## src/rtl/mem_arb_pkg.sv

```systemverilog
// mem_arb_pkg: shared state, owner encodings and counter width for the memory port arbiter.
package mem_arb_pkg;
  localparam int LAT_CNT_W = 4;
  typedef enum logic [1:0] {ST_IDLE, ST_ISSUE, ST_WAIT, ST_RESP} state_e;
  typedef enum logic {OWN_IF = 1'b0, OWN_D = 1'b1} owner_e;
endpackage

```

## src/rtl/mem_arb_pick.sv

```systemverilog
// mem_arb_pick: combinational winner select; ARB_ROUND_ROBIN_EN selects round-robin,
// otherwise D has priority with a starvation guard for IF.
module mem_arb_pick
  import mem_arb_pkg::*;
#(
  parameter int STARVE_MAX = 4
) (
  input  logic                 if_req,
  input  logic                 d_req,
`ifdef ARB_ROUND_ROBIN_EN
  input  owner_e               ptr,
`else
  input  logic [LAT_CNT_W-1:0] starve_cnt,
`endif
  output owner_e               winner
);
`ifdef ARB_ROUND_ROBIN_EN
  assign winner = (if_req && d_req) ? ptr : (d_req ? OWN_D : OWN_IF);
`else
  assign winner = (d_req && !(if_req && starve_cnt == LAT_CNT_W'(STARVE_MAX))) ? OWN_D : OWN_IF;
`endif
endmodule

```

## src/rtl/mem_port_arbiter.sv

```systemverilog
// mem_port_arbiter: shares one memory port between fetch and data requesters, one access at a time.
// ARB_ROUND_ROBIN_EN switches arbitration from D-priority-with-starvation-guard to round-robin.
module mem_port_arbiter
  import mem_arb_pkg::*;
#(
  parameter int ADDR_W     = 32,
  parameter int DATA_W     = 32,
  parameter int MEM_LAT    = 2,
  parameter int STARVE_MAX = 4
) (
  input  logic              clk,
  input  logic              reset,
  input  logic              if_req,
  input  logic [ADDR_W-1:0] if_addr,
  output logic              if_gnt,
  output logic              if_rvalid,
  output logic [DATA_W-1:0] if_rdata,
  input  logic              d_req,
  input  logic              d_we,
  input  logic [ADDR_W-1:0] d_addr,
  input  logic [DATA_W-1:0] d_wdata,
  output logic              d_gnt,
  output logic              d_rvalid,
  output logic [DATA_W-1:0] d_rdata,
  output logic              mem_en,
  output logic              mem_we,
  output logic [ADDR_W-1:0] mem_addr,
  output logic [DATA_W-1:0] mem_wdata,
  input  logic [DATA_W-1:0] mem_rdata
);
  state_e               state, state_nx;
  owner_e               owner, winner;
  logic                 we_q, start, issue, resp;
  logic [ADDR_W-1:0]    addr_q;
  logic [DATA_W-1:0]    wdata_q;
  logic [LAT_CNT_W-1:0] lat_cnt;
`ifdef ARB_ROUND_ROBIN_EN
  owner_e ptr;
  mem_arb_pick #(.STARVE_MAX(STARVE_MAX)) u_pick (
    .if_req(if_req), .d_req(d_req), .ptr(ptr), .winner(winner)
  );
  always_ff @(posedge clk or posedge reset)
    if (reset) ptr <= OWN_D;
    else if (start) ptr <= (winner == OWN_D) ? OWN_IF : OWN_D;
`else
  logic [LAT_CNT_W-1:0] starve_cnt;
  mem_arb_pick #(.STARVE_MAX(STARVE_MAX)) u_pick (
    .if_req(if_req), .d_req(d_req), .starve_cnt(starve_cnt), .winner(winner)
  );
  // counts D wins that bypassed a waiting fetch; never exceeds STARVE_MAX since IF then wins
  always_ff @(posedge clk or posedge reset)
    if (reset) starve_cnt <= '0;
    else if (!if_req || (start && winner == OWN_IF)) starve_cnt <= '0;
    else if (start) starve_cnt <= starve_cnt + 1'b1;
`endif
  assign start     = (state == ST_IDLE) && (if_req || d_req);
  assign issue     = state == ST_ISSUE;
  assign resp      = state == ST_RESP;
  assign mem_en    = issue;
  assign mem_we    = issue && we_q;
  assign mem_addr  = addr_q;
  assign mem_wdata = wdata_q;
  assign if_gnt    = issue && owner == OWN_IF;
  assign d_gnt     = issue && owner == OWN_D;
  assign if_rvalid = resp && owner == OWN_IF;
  assign d_rvalid  = resp && owner == OWN_D;
  always_ff @(posedge clk or posedge reset)
    if (reset) state <= ST_IDLE;
    else state <= state_nx;
  always_comb begin
    state_nx = state;
    unique case (state)
      ST_IDLE:  state_nx = start ? ST_ISSUE : ST_IDLE;
      ST_ISSUE: state_nx = we_q ? ST_IDLE : ST_WAIT;
      ST_WAIT:  state_nx = (lat_cnt == '0) ? ST_RESP : ST_WAIT;
      default:  state_nx = ST_IDLE;
    endcase
  end
  always_ff @(posedge clk or posedge reset)
    if (reset) begin
      owner    <= OWN_IF;
      we_q     <= 1'b0;
      addr_q   <= '0;
      wdata_q  <= '0;
      lat_cnt  <= '0;
      if_rdata <= '0;
      d_rdata  <= '0;
    end else begin
      if (start) begin
        owner   <= winner;
        we_q    <= (winner == OWN_D) && d_we;
        addr_q  <= (winner == OWN_D) ? d_addr : if_addr;
        wdata_q <= d_wdata;
      end
      if (issue) lat_cnt <= LAT_CNT_W'(MEM_LAT - 1);
      else if (state == ST_WAIT) lat_cnt <= lat_cnt - 1'b1;
      if (state == ST_WAIT && lat_cnt == '0) begin
        if (owner == OWN_D) d_rdata <= mem_rdata;
        else if_rdata <= mem_rdata;
      end
    end
endmodule

```

## config.mk

```make
export PLATFORM = asap7
export DESIGN_NAME = mem_port_arbiter
export DESIGN_NICKNAME = d
export VERILOG_FILES = /design/src/rtl/mem_arb_pkg.sv /design/src/rtl/mem_arb_pick.sv /design/src/rtl/mem_port_arbiter.sv
export SDC_FILE = /design/constraint.sdc
export NUM_CORES = 1
export LEC_CHECK = 0
export ABC_AREA = 1
export BUFFER_PORTS_ARGS = -buffer_cell BUFx4_ASAP7_75t_R
export CAP_MARGIN = 20
export CORE_MARGIN = 3
export CORE_UTILIZATION = 42
export CORNER = BC
export CTS_CLUSTER_SIZE = 40
export DETAILED_ROUTE_END_ITERATION = 10
export MAX_ROUTING_LAYER = M5
export PLACE_DENSITY = 0.74
export REMOVE_ABC_BUFFERS = 1
export SKIP_LAST_GASP = 1
export SLEW_MARGIN = 20
export SYNTH_ARGS = -nofsm -noshare
export SYNTH_HDL_FRONTEND = slang
export SYNTH_HIERARCHICAL = 1
export SYNTH_MINIMUM_KEEP_SIZE = 0
export SYNTH_SLANG_ARGS = --single-unit
```

## constraint.sdc

```tcl
# times in ps, capacitances in fF
create_clock -name clk -period 330 [get_ports clk]
set_input_delay 66 -clock clk [delete_from_list [all_inputs] [get_ports clk]]
set_output_delay 66 -clock clk [all_outputs]
set_load 10 [all_outputs]
```

==> results by group, run 1 <==
Floorplanning
  – Chip height: 22.2 um
  – Num rows: 58
  – Die width: 22.2 um
  – Ports: 267
  – Core ar.: 252 sq um
  – Die footprint: 491 sq um
  – Starting Density: 43.5%

Detailed routing
  – M4 routed WL: 292 um
  – Total Wirelength: 3010 um
  – Vias per cell: 6.11
  – Initial DRC count: 197
  – Antenna Violating Nets Remaining: 0
  – Drt drc: 0
  – Vias: 7,870
  – Routed len/inst: 2.34 um
  – M2 wire length: 953 um
  – Router iterations before antenna repair: 4
  – M3 routed WL: 1390 um

Clocking
  – Reg clk slew, reported paths: 13 ps
  – Hold-fix buffers, CTS: 0
  – Clock Sinks: 140
  – Root Driver: BUFx4
  – Setup bufs post-CTS: 0
  – Clock buffer depth: 2
  – CTS Buf Count: 17
  – H-tree levels: 4
  – CTS-repair resized insts: 0
  – Clock Latency Late Sink: 62 ps
  – TritonCTS clock tree: built

Place
  – DP Cell Count: 1,256
  – DP Area: 144 sq um
  – RePlAce Congestion: 0.604
  – Post-detail-place hpwl: 2370 um
  – Port bufs: 266

Synthesis
  – Yosys Warn Count: 33
  – Fraction of registers with async set/reset: 100%
  – Most frequent cells after synthesis: INVx1, DFFASRHQNx1, AO21x1
  – Area leader, netlist: DFFASRHQNx1
  – Top_reg_cell synth: DFFASRHQNx1
  – Syn avg cell area: 0.143 sq um
  – Post-synthesis cell type count: 27
  – Area contributors post-synth: DFFASRHQNx1, NAND3x1, AO21x1
  – #FFs+latches synth: 140
  – Mapped Cells: 769
  – Count leader, synth: INVx1
  – Post-Syn Area: 110 sq um
  – Post-synthesis sequential area ratio: 48.4%
  – Top cell type's share of synthesized area: 48.4%

Final layout
  – Share of layout cells above drive strength 1: 31.3%
  – Fin util: 59.0%
  – Final nets: 1,292
  – Design area: 149 sq um
  – Area grow syn2layout: 35.6%
  – Final Non-Filler Cells: 1,287
  – N_diodes: 0

Setup path
  – Cell Chain, Critical Path: INVx3 -> NOR2x1 -> BUFx4
  – Critical Path Fanout Max: 6
  – Critical Path RT: 264 ps
  – CP top delay family: flip-flops
  – Setup crit end kind: output pin
  – Buffer and inverter count on the worst path: 2
  – Crit path DAT: 200 ps
  – Slowest-stage cell, CP: DFFASRHQNx1
  – CP startpoint kind: register
  – CP Class: reg2out
  – CP peak stage delay: 60 ps

STA
  – Final Max Tran Viols: 0
  – Final setup fails: 0
  – Period Utilization, post-route: 80.5%
  – RSZ-0062 raised after global routing: false
  – Tmin final: 266 ps
  – Fin Hold WS: 18.6 ps
  – Slew headroom: 20.2%
  – Setup_tns: 0 ps
  – Least-Margin Pin Slew: 255 ps
  – Final clock skew: 4.24 ps
  – Fmax: 3.76 GHz
  – Final Hold Viols: 0

GRT
  – First-pass GRT wire length: 4410 um
  – Gr ovfl total: 0
  – Pin count of the biggest net entering global routing: 65
  – All-Layer GR Usage: 9.51%
  – Vias in the first global route: 7,253

Pwr
  – Pwr dens: 33,500 mW/mm^2
  – Leakage: 72.7 nW
  – Worst vdd ir: 15.5 mV

Min path
  – Hold Crit Class: in2reg

Flow run
  – Max Cap Viol: 0

Status
  – Status: finished, final reports clean
flip-flops by register name (all words and copies together), names as in the netlist:
name        flops
lat_cnt         4
d_rdata        32
mem_wdata      32
we_q            1
starve_cnt      4
mem_addr       32
state           2
owner           1
if_rdata       32
per-stage QoR:
step                power [mW]  setup WS [ps]
floorplan                 3.65           -486
CTS                       5.03           61.3
detailed placement        4.42            101
global route              5.15           54.2
finish                    4.98           64.4
global placement          4.40            103
worst paths after layout:
check | from | endpoint | slack [ps] | depth (start not counted)
worst max-delay path | state[1] | mem_en | 64 | 3
worst min-delay path | d_we | we_q | 19 | 3
worst max register to register | owner | d_rdata[26] | 86 | 4
worst min register to register | we_q | we_q | 42 | 1
max in group asynchronous | reset | mem_addr[4] | 212 | 3
min in group asynchronous | reset | if_rdata[15] | 24 | 2
area by class of cell:
type                    instances  area [sq um]
clock inverters                14          1.78
fillers                      1317           103
multi-input cells             435          45.7
tie cells                     140          6.12
flip-flops and latches        140          53.1
well taps                     116          3.38
repair buffers                281          28.9
inverters                     144          6.42
clock buffers                  17          3.37
per-layer routing:
metal  vias up  share of wire, %  track usage [%]
M7           -                 0                -
M6           0                 0                -
M5           0                12             5.10
M4         220               9.7             2.84
M3         470                46             14.2
M2        4166                32             13.9
M1        3014                 -                -
kinds of logic after synthesis:
group,Yosys count,share of synthesized area (%)
simple gates,259,25.3
buf+inv,193,10.0
compound gates,175,16.1
flops,140,48.4
xor+xnor,1,0.146
other cells,1,0.0399
worst reg2reg max path: cells and delay by family, from the launching register on:
| kind | cells | stage delay [ps] |
|---|---|---|
| buffers and inverters | 2 | 36 |
| DFF | 1 | 58 |
| and+or+nand+nor | 2 | 144 |
cells in the final DEF, fill, tap and decap left out:
master and n:
INVx3 8, NOR3x1 1, OR3x1 1, BUFx6f 7, INVx1 139, AOI21x1 4, CKINVDCx6p67 2, NAND2x1 72
AO22x1 1, XOR2x2 1, BUFx10 16, BUFx3 8, DFFASRHQNx1 140, AO21x2 10, BUFx4 267, NOR2x2 1
AND2x2 33, OAI22x1 1, AO21x1 91, NOR2x1 75, TIEHIx1 140, OR2x2 1, NAND2x2 2, NOR3x2 1
INVx2 2, INVx5 7, OAI21x1 68, NAND3x1 65, AND3x1 7
report_power, final:
| part | internal, mW | total [mW] | switching, mW |
|---|---|---|---|
| logic | 1.00 | 3.08 | 2.08 |
| registers | 1.10 | 1.29 | 0.183 |
| clock network | 0.316 | 0.612 | 0.295 |
(Power assumes the default switching activity.)
==> inputs of run 2 (changes only) <==
==> constraint.sdc (replaced) <==
# times in ps, capacitances in fF
create_clock -name clk -period 210 [get_ports clk]
set_input_delay 42 -clock clk [delete_from_list [all_inputs] [get_ports clk]]
set_output_delay 42 -clock clk [all_outputs]
set_load 10 [all_outputs]
==> run 2 against run 1 <==
Against the previous run: the flow now finishes with violations (negative setup slack); utilization increased by 3.5 points; total power increased by 62%; sequential share of layout area decreased by 2.0 points; clock power increased by 65%; sequential power increased by 55%; combinational power increased by 64%; critical endpoint is now if_rdata[31]; register-to-register slack got worse by 110 ps; worst hold slack got worse by 15 ps.
==> results by group, run 2 (same netlist as run 1, synthesis figures left out) <==
GRT
  – Global routing usage on M2: 13.9% (-0.019 points)
  – Pin count of the biggest net entering global routing: 66 (+1.5%)
  – Vias in the first global route: 7,906 (+9.0%)
  – M4 GRT Util: 3.13% (+0.29 points)
  – First-pass GRT wire length: 4620 um (+4.7%)
  – Gr ovfl total: 0 (unchanged)
  – All-Layer GR Usage: 9.81% (+0.29 points)
  – Global route hottest layer: M3
  – M3 Usage GRT: 15.6% (+1.4 points)

Final layout
  – Share of layout cells above drive strength 1: 36.1% (+4.8 points)
  – Most common cell after layout, fill and taps aside: BUFx4
  – N_diodes: 0 (unchanged)
  – Most frequent cells in the layout: BUFx4, DFFASRHQNx1, TIEHIx1, INVx1, AO21x1
  – FILL cells: 1,301 (-1.2%)
  – Area grow syn2layout: 43.7%
  – Final nets: 1,373 (+6.3%)
  – Storage cell area: 53.1 sq um (unchanged)
  – Design area: 158 sq um (+6.0%)
  – Area of the multi-input gates: 45.9 sq um (+0.54%)

Status
  – Status: finished, violations left
  – Failing checks: negative setup slack

Pwr
  – Switching pwr: 4.11 mW (+61%)
  – Logic pwr share: 62.6% (+0.7 points)
  – Int Pwr: 3.97 mW (+64%)
  – Switching Share: 50.9% (-0.45 points)
  – Total power: 8.08 mW (+62%)
  – Leakage: 78.9 nW (+8.5%)
  – Worst vdd ir: 18.5 mV (+19%)
  – Seq pwr share: 24.8% (-1.0 points)
  – Clock share of power: 12.6% (+0.3 points)
  – Pwr dens: 51,300 mW/mm^2 (+53%)

Min path
  – Hold Crit Class: in2reg

Clocking
  – Clock Sinks: 140 (unchanged)
  – Reg clk slew, reported paths: 14 ps (about the same)
  – CTS Buf Count: 17 (unchanged)
  – H-tree levels: 4 (unchanged)
  – Clock Latency Late Sink: 62 ps (about the same)
  – Clock buffer depth: 2 (unchanged)
  – TritonCTS clock tree: built
  – Root Driver: BUFx4

Place
  – RePlAce Congestion: 0.597 (-1.0%)
  – Port bufs: 266 (unchanged)
  – Post-detail-place hpwl: 2480 um (+4.8%)
  – DP Area: 146 sq um (+1.4%)

Detailed routing
  – Total Wirelength: 3120 um (+3.5%)
  – M4 routed WL: 316 um (+8.2%)
  – Routed len/inst: 2.28 um (-2.7%)
  – Router iterations before antenna repair: 4 (unchanged)
  – M2 wire length: 952 um (-0.10%)
  – M3 routed WL: 1520 um (+9.4%)
  – Vias: 8,237 (+4.7%)
  – Drt drc: 0 (unchanged)
  – Initial DRC count: 196 (-0.51%)
  – Antenna Violating Nets Remaining: 0 (unchanged)
  – Vias per cell: 6.02 (-1.6%)

Setup path
  – CP startpoint kind: register
  – Buffer and inverter count on the worst path: 2 (unchanged)
  – Critical Path RT: 265 ps (about the same)
  – CP Class: reg2reg
  – CP peak stage delay: 54 ps (-7 ps)
  – CP top delay family: simple AND/OR/NAND/NOR gates
  – Setup crit end kind: register
  – Crit path DAT: 289 ps (+90 ps)
  – Cell Chain, Critical Path: BUFx3 -> BUFx24 -> NAND3x1 -> NAND2x1
  – Critical Path Fanout Max: 65 (+59)
  – Slowest-stage cell, CP: NAND3x1

Floorplanning
  – Die width: 22.2 um (unchanged)
  – Die footprint: 491 sq um (unchanged)
  – Ports: 267 (unchanged)
  – Num rows: 58 (unchanged)
  – Chip height: 22.2 um (unchanged)
  – Core ar.: 252 sq um (unchanged)
  – Starting Density: 43.5% (unchanged)

STA
  – Final Max Tran Viols: 0 (unchanged)
  – Final setup fails: 33 (+33)
  – Fmax: 4.26 GHz
  – Final clock skew: 4.33 ps (+0.0875 ps)
  – Fin Hold WS: 3.31 ps (-15.3 ps)
  – Setup WS post-layout: -24.6 ps (-89.0 ps)
  – Period Utilization, post-route: 112%
  – Setup_tns: -301 ps (-301 ps)
  – Least-Margin Pin Slew: 242 ps (-13.6 ps)
  – Slew headroom: 24.5% (+4.3 points)
  – Tmin final: 235 ps
  – Final Hold Viols: 0 (unchanged)
  – RSZ-0062 raised after global routing: true

Flow run
  – Max Cap Viol: 0 (unchanged)
## run 2: changes by cell type in the layout (fill, tap and decap cells not counted), moves of 4 or more
cell	previous run	this run
BUFx6f	7	18
CKINVDCx5p33	0	5
INVx3	8	4
BUFx4	267	261
BUFx3	8	21
BUFx2	0	60
## run 2: through the flow
stage,setup slack [ps],cells,util [%]
after floorplan,-582,859,-
after global placement,18.3,1271,57.8
after detailed placement,13.7,1271,57.8
after CTS,-10.4,1357,62.0
after global routing,-14.9,1369,62.5
final,-24.6,1369,62.5
## run 2: tightest hold or removal path, stage by stage
cell and delay (ps):
BUFx4 17, NAND3x1 12, NAND2x1 6
## run 2: final timing paths
kind / from / endpoint / slack, ps / cells past startpoint
worst max-delay path: owner / if_rdata[31] / -25 / 4
worst min-delay path: mem_rdata[22] / d_rdata[22] / 3 / 3
worst max register to register: owner / if_rdata[31] / -25 / 4
worst min register to register: we_q / we_q / 42 / 1
max in group asynchronous: reset / d_rdata[0] / 129 / 4
min in group asynchronous: reset / d_rdata[14] / 12 / 3
## run 2: power groups by stage
stage               logic (mW)  registers (mW)  clock network [mW]
floorplan                 3.55            2.09                   0
global placement          4.97            2.03                   0
detailed placement        5.00            2.04                   0
CTS                       5.08            2.01                1.03
global route              5.24            2.03                1.06
finish                    5.06            2.00                1.01
## run 2: layout make-up
class                           count  area share [%]
Sequential cell                   140            33.7
Inverter                          144            4.08
Tie cell                          140            3.89
Timing Repair Buffer              362            22.9
Clock inverter                     14            1.88
Multi-Input combinational cell    435            29.1
Tap cell                          116            2.15
Clock buffer                       18            2.25
## run 2: layer usage
layer / vias up / share of wire, %
M6: 0 / 0
M4: 207 / 10
M2: 4375 / 31
M3: 479 / 49
M1: 3176 / -
M7: - / 0
M5: 0 / 10
## run 2: what timing repair did
action / CTS / global route
setup buffers: 5 / 1
pin swaps: 1 / 2
setup endpoints to repair: 6 / 60
gates resized for setup: 12 / 6
endpoints found under the hold margin: 60 / 19
hold buffers: 49 / 11
==> inputs of run 3 (changes only) <==
--- a/config.mk
+++ b/config.mk
@@ -8,7 +8,8 @@
 export ABC_AREA = 1
 export BUFFER_PORTS_ARGS = -buffer_cell BUFx4_ASAP7_75t_R
 export CAP_MARGIN = 20
-export CORE_MARGIN = 3
+export CORE_ASPECT_RATIO = 0.9
+export CORE_MARGIN = 1.5
 export CORE_UTILIZATION = 42
 export CORNER = BC
 export CTS_CLUSTER_SIZE = 40
==> run 3 against run 2 <==
Against the previous run: the run still ends with negative setup slack unresolved; utilization decreased by 1.3 points; cell area about the same; total power increased by 0.23%; sequential power about the same; clock skew decreased by 0.64 ps; maximum frequency increased by 6.4%; wire length decreased by 15%; critical path type unchanged; critical endpoint is now if_rdata[27].
==> results by group, run 3 (same netlist as run 1, synthesis figures left out) <==
Floorplanning
  – Ports: 267 (unchanged)
  – Core ar.: 257 sq um (+2.1%)
  – Starting Density: 42.6% (-0.88 points)
  – Chip height: 18.3 um (-17%)
  – Die footprint: 367 sq um (-25%)
  – Die width: 20.0 um (-9.6%)
  – Num rows: 56 (-3.4%)

Setup path
  – CP Class: reg2reg
  – Critical Path Fanout Max: 57 (-12%)
  – CP startpoint kind: register
  – Critical Path RT: 265 ps (about the same)
  – Setup crit end kind: register
  – Crit path DAT: 275 ps (-14 ps)

Final layout
  – Most frequent cells in the layout: BUFx4, DFFASRHQNx1, TIEHIx1, INVx1, AO21x1
  – Area grow syn2layout: 43.7% (about the same)
  – Fin util: 61.2% (-1.3 points)
  – N_diodes: 0 (unchanged)
  – Final nets: 1,374 (+0.073%)
  – Share of layout cells above drive strength 1: 36.0% (about the same)
  – FILL cells: 1,348 (+3.6%)
  – Most common cell after layout, fill and taps aside: BUFx4

GRT
  – M3 Usage GRT: 17.0% (+1.4 points)
  – All-Layer GR Usage: 11.4% (+1.6 points)
  – M4 GRT Util: 2.77% (-0.36 points)
  – Pin count of the biggest net entering global routing: 58 (-12%)
  – First-pass GRT wire length: 4160 um (-9.9%)
  – Global routing usage on M2: 18.4% (+4.4 points)
  – Vias in the first global route: 7,893 (-0.16%)
  – Global route hottest layer: M2
  – Gr ovfl total: 0 (unchanged)

STA
  – Fmax: 4.53 GHz (+6.4%)
  – Final Hold Viols: 0 (unchanged)
  – Setup_tns: -65.3 ps (+235 ps)
  – Least-Margin Pin Slew: 206 ps (-35.9 ps)
  – Tmin final: 221 ps (-14.0 ps)
  – Final clock skew: 3.69 ps (-0.638 ps)
  – Period Utilization, post-route: 105% (-6.7 points)
  – Final setup fails: 15 (-55%)
  – RSZ-0062 raised after global routing: true
  – Final Max Tran Viols: 0 (unchanged)
  – Slew headroom: 35.7% (+11 points)
  – Setup WS post-layout: -10.6 ps (+14.0 ps)

Detailed routing
  – Vias: 8,289 (+0.63%)
  – Total Wirelength: 2660 um (-15%)
  – Routed len/inst: 1.95 um (-14%)
  – Vias per cell: 6.07 (+0.85%)
  – Router iterations before antenna repair: 4 (unchanged)
  – Initial DRC count: 133 (-32%)
  – Drt drc: 0 (unchanged)
  – Antenna Violating Nets Remaining: 0 (unchanged)

Status
  – Failing checks: negative setup slack
  – Status: finished, violations left

Min path
  – Hold Crit Class: in2reg

Clocking
  – Reg clk slew, reported paths: 13 ps (-2 ps)
  – Clock buffer depth: 2 (unchanged)
  – Clock Latency Late Sink: 62 ps (about the same)
  – H-tree levels: 4 (unchanged)
  – Clock Sinks: 140 (unchanged)
  – TritonCTS clock tree: built
  – Root Driver: BUFx4
  – CTS Buf Count: 17 (unchanged)

Pwr
  – Worst vdd ir: 13.0 mV (-30%)
  – Leakage: 79.7 nW (+1.1%)
  – Pwr dens: 51,400 mW/mm^2 (+0.27%)

Place
  – Post-detail-place hpwl: 2040 um (-18%)
  – Port bufs: 266 (unchanged)
  – RePlAce Congestion: 0.623 (+4.4%)

Flow run
  – Max Cap Viol: 0 (unchanged)
-- run 3: cell count changes in the layout (fill, tap and decap cells not counted), moves of 2 or more --
cell and delta:
INVx4 +2, INVx3 -2, BUFx12 +2, BUFx2 -2
CKINVDCx5p33 -3, BUFx6f +2
-- run 3: timing repair --
item / 4_1_cts / 5_1_grt
hold buffers: 44 / 14
setup endpoints to repair: 6 / 58
endpoints found under the hold margin: 53 / 23
pin swaps: 3 / 3
gates resized for setup: 13 / 9
setup buffers: 6 / 1
-- run 3: final cells by class --
| type | instances | area, sq um | share of cell area (%) |
|---|---|---|---|
| Clock inverter | 13 | 2.46 | 1.56 |
| Multi-Input combinational cell | 435 | 45.8 | 29.1 |
| Tie cell | 140 | 6.12 | 3.89 |
| Inverter | 144 | 6.44 | 4.09 |
| Tap cell | 112 | 3.27 | 2.07 |
| Sequential cell | 140 | 53.1 | 33.7 |
| Clock buffer | 19 | 3.83 | 2.43 |
| Timing Repair Buffer | 363 | 36.5 | 23.2 |
-- run 3: through the flow --
stage / worst slack [ps] / hold WS (ps) / std cells / power [mW] / cell area [sq um]
final: -10.6 / 2.35 / 1366 / 8.10 / 157
after global routing: -7.87 / 0.426 / 1366 / 8.32 / 157
after CTS: -2.88 / 0.460 / 1351 / 8.11 / 156
after detailed placement: 9.54 / 42.0 / 1269 / 6.99 / 146
after global placement: 12.5 / 42.9 / 1269 / 6.96 / 146
after floorplan: -582 / 39.6 / 859 / 5.64 / 111
-- run 3: final timing paths --
kind / start / endpoint / slack [ps] / cells past startpoint
min in group asynchronous: reset / mem_wdata[25] / 7 / 3
setup reg to reg: owner / if_rdata[27] / -11 / 4
hold reg to reg: we_q / we_q / 43 / 1
setup / recovery: owner / if_rdata[27] / -11 / 4
hold / removal: mem_rdata[12] / d_rdata[12] / 2 / 3
max in group asynchronous: reset / mem_addr[26] / 125 / 4
-- run 3: where the power goes --
part / switching [mW] / internal (mW)
Sequential: 0.269 / 1.73
Clock: 0.485 / 0.564
Combinational: 3.32 / 1.73
Total: 4.07 / 4.02
-- run 3: metal layers --
layer  part of all wire, %  routed length, um
M2                      35                937
M5                     9.4                251
M6                       0                  0
M4                     8.0                213
M3                      47               1260
M7                       0                  0
-- run 3: critical path, cell delays in order, from the launching register on --
cell and delay [ps]:
DFFASRHQNx1 49, BUFx3 21, BUFx24 21, NAND3x1 49, NAND2x1 9
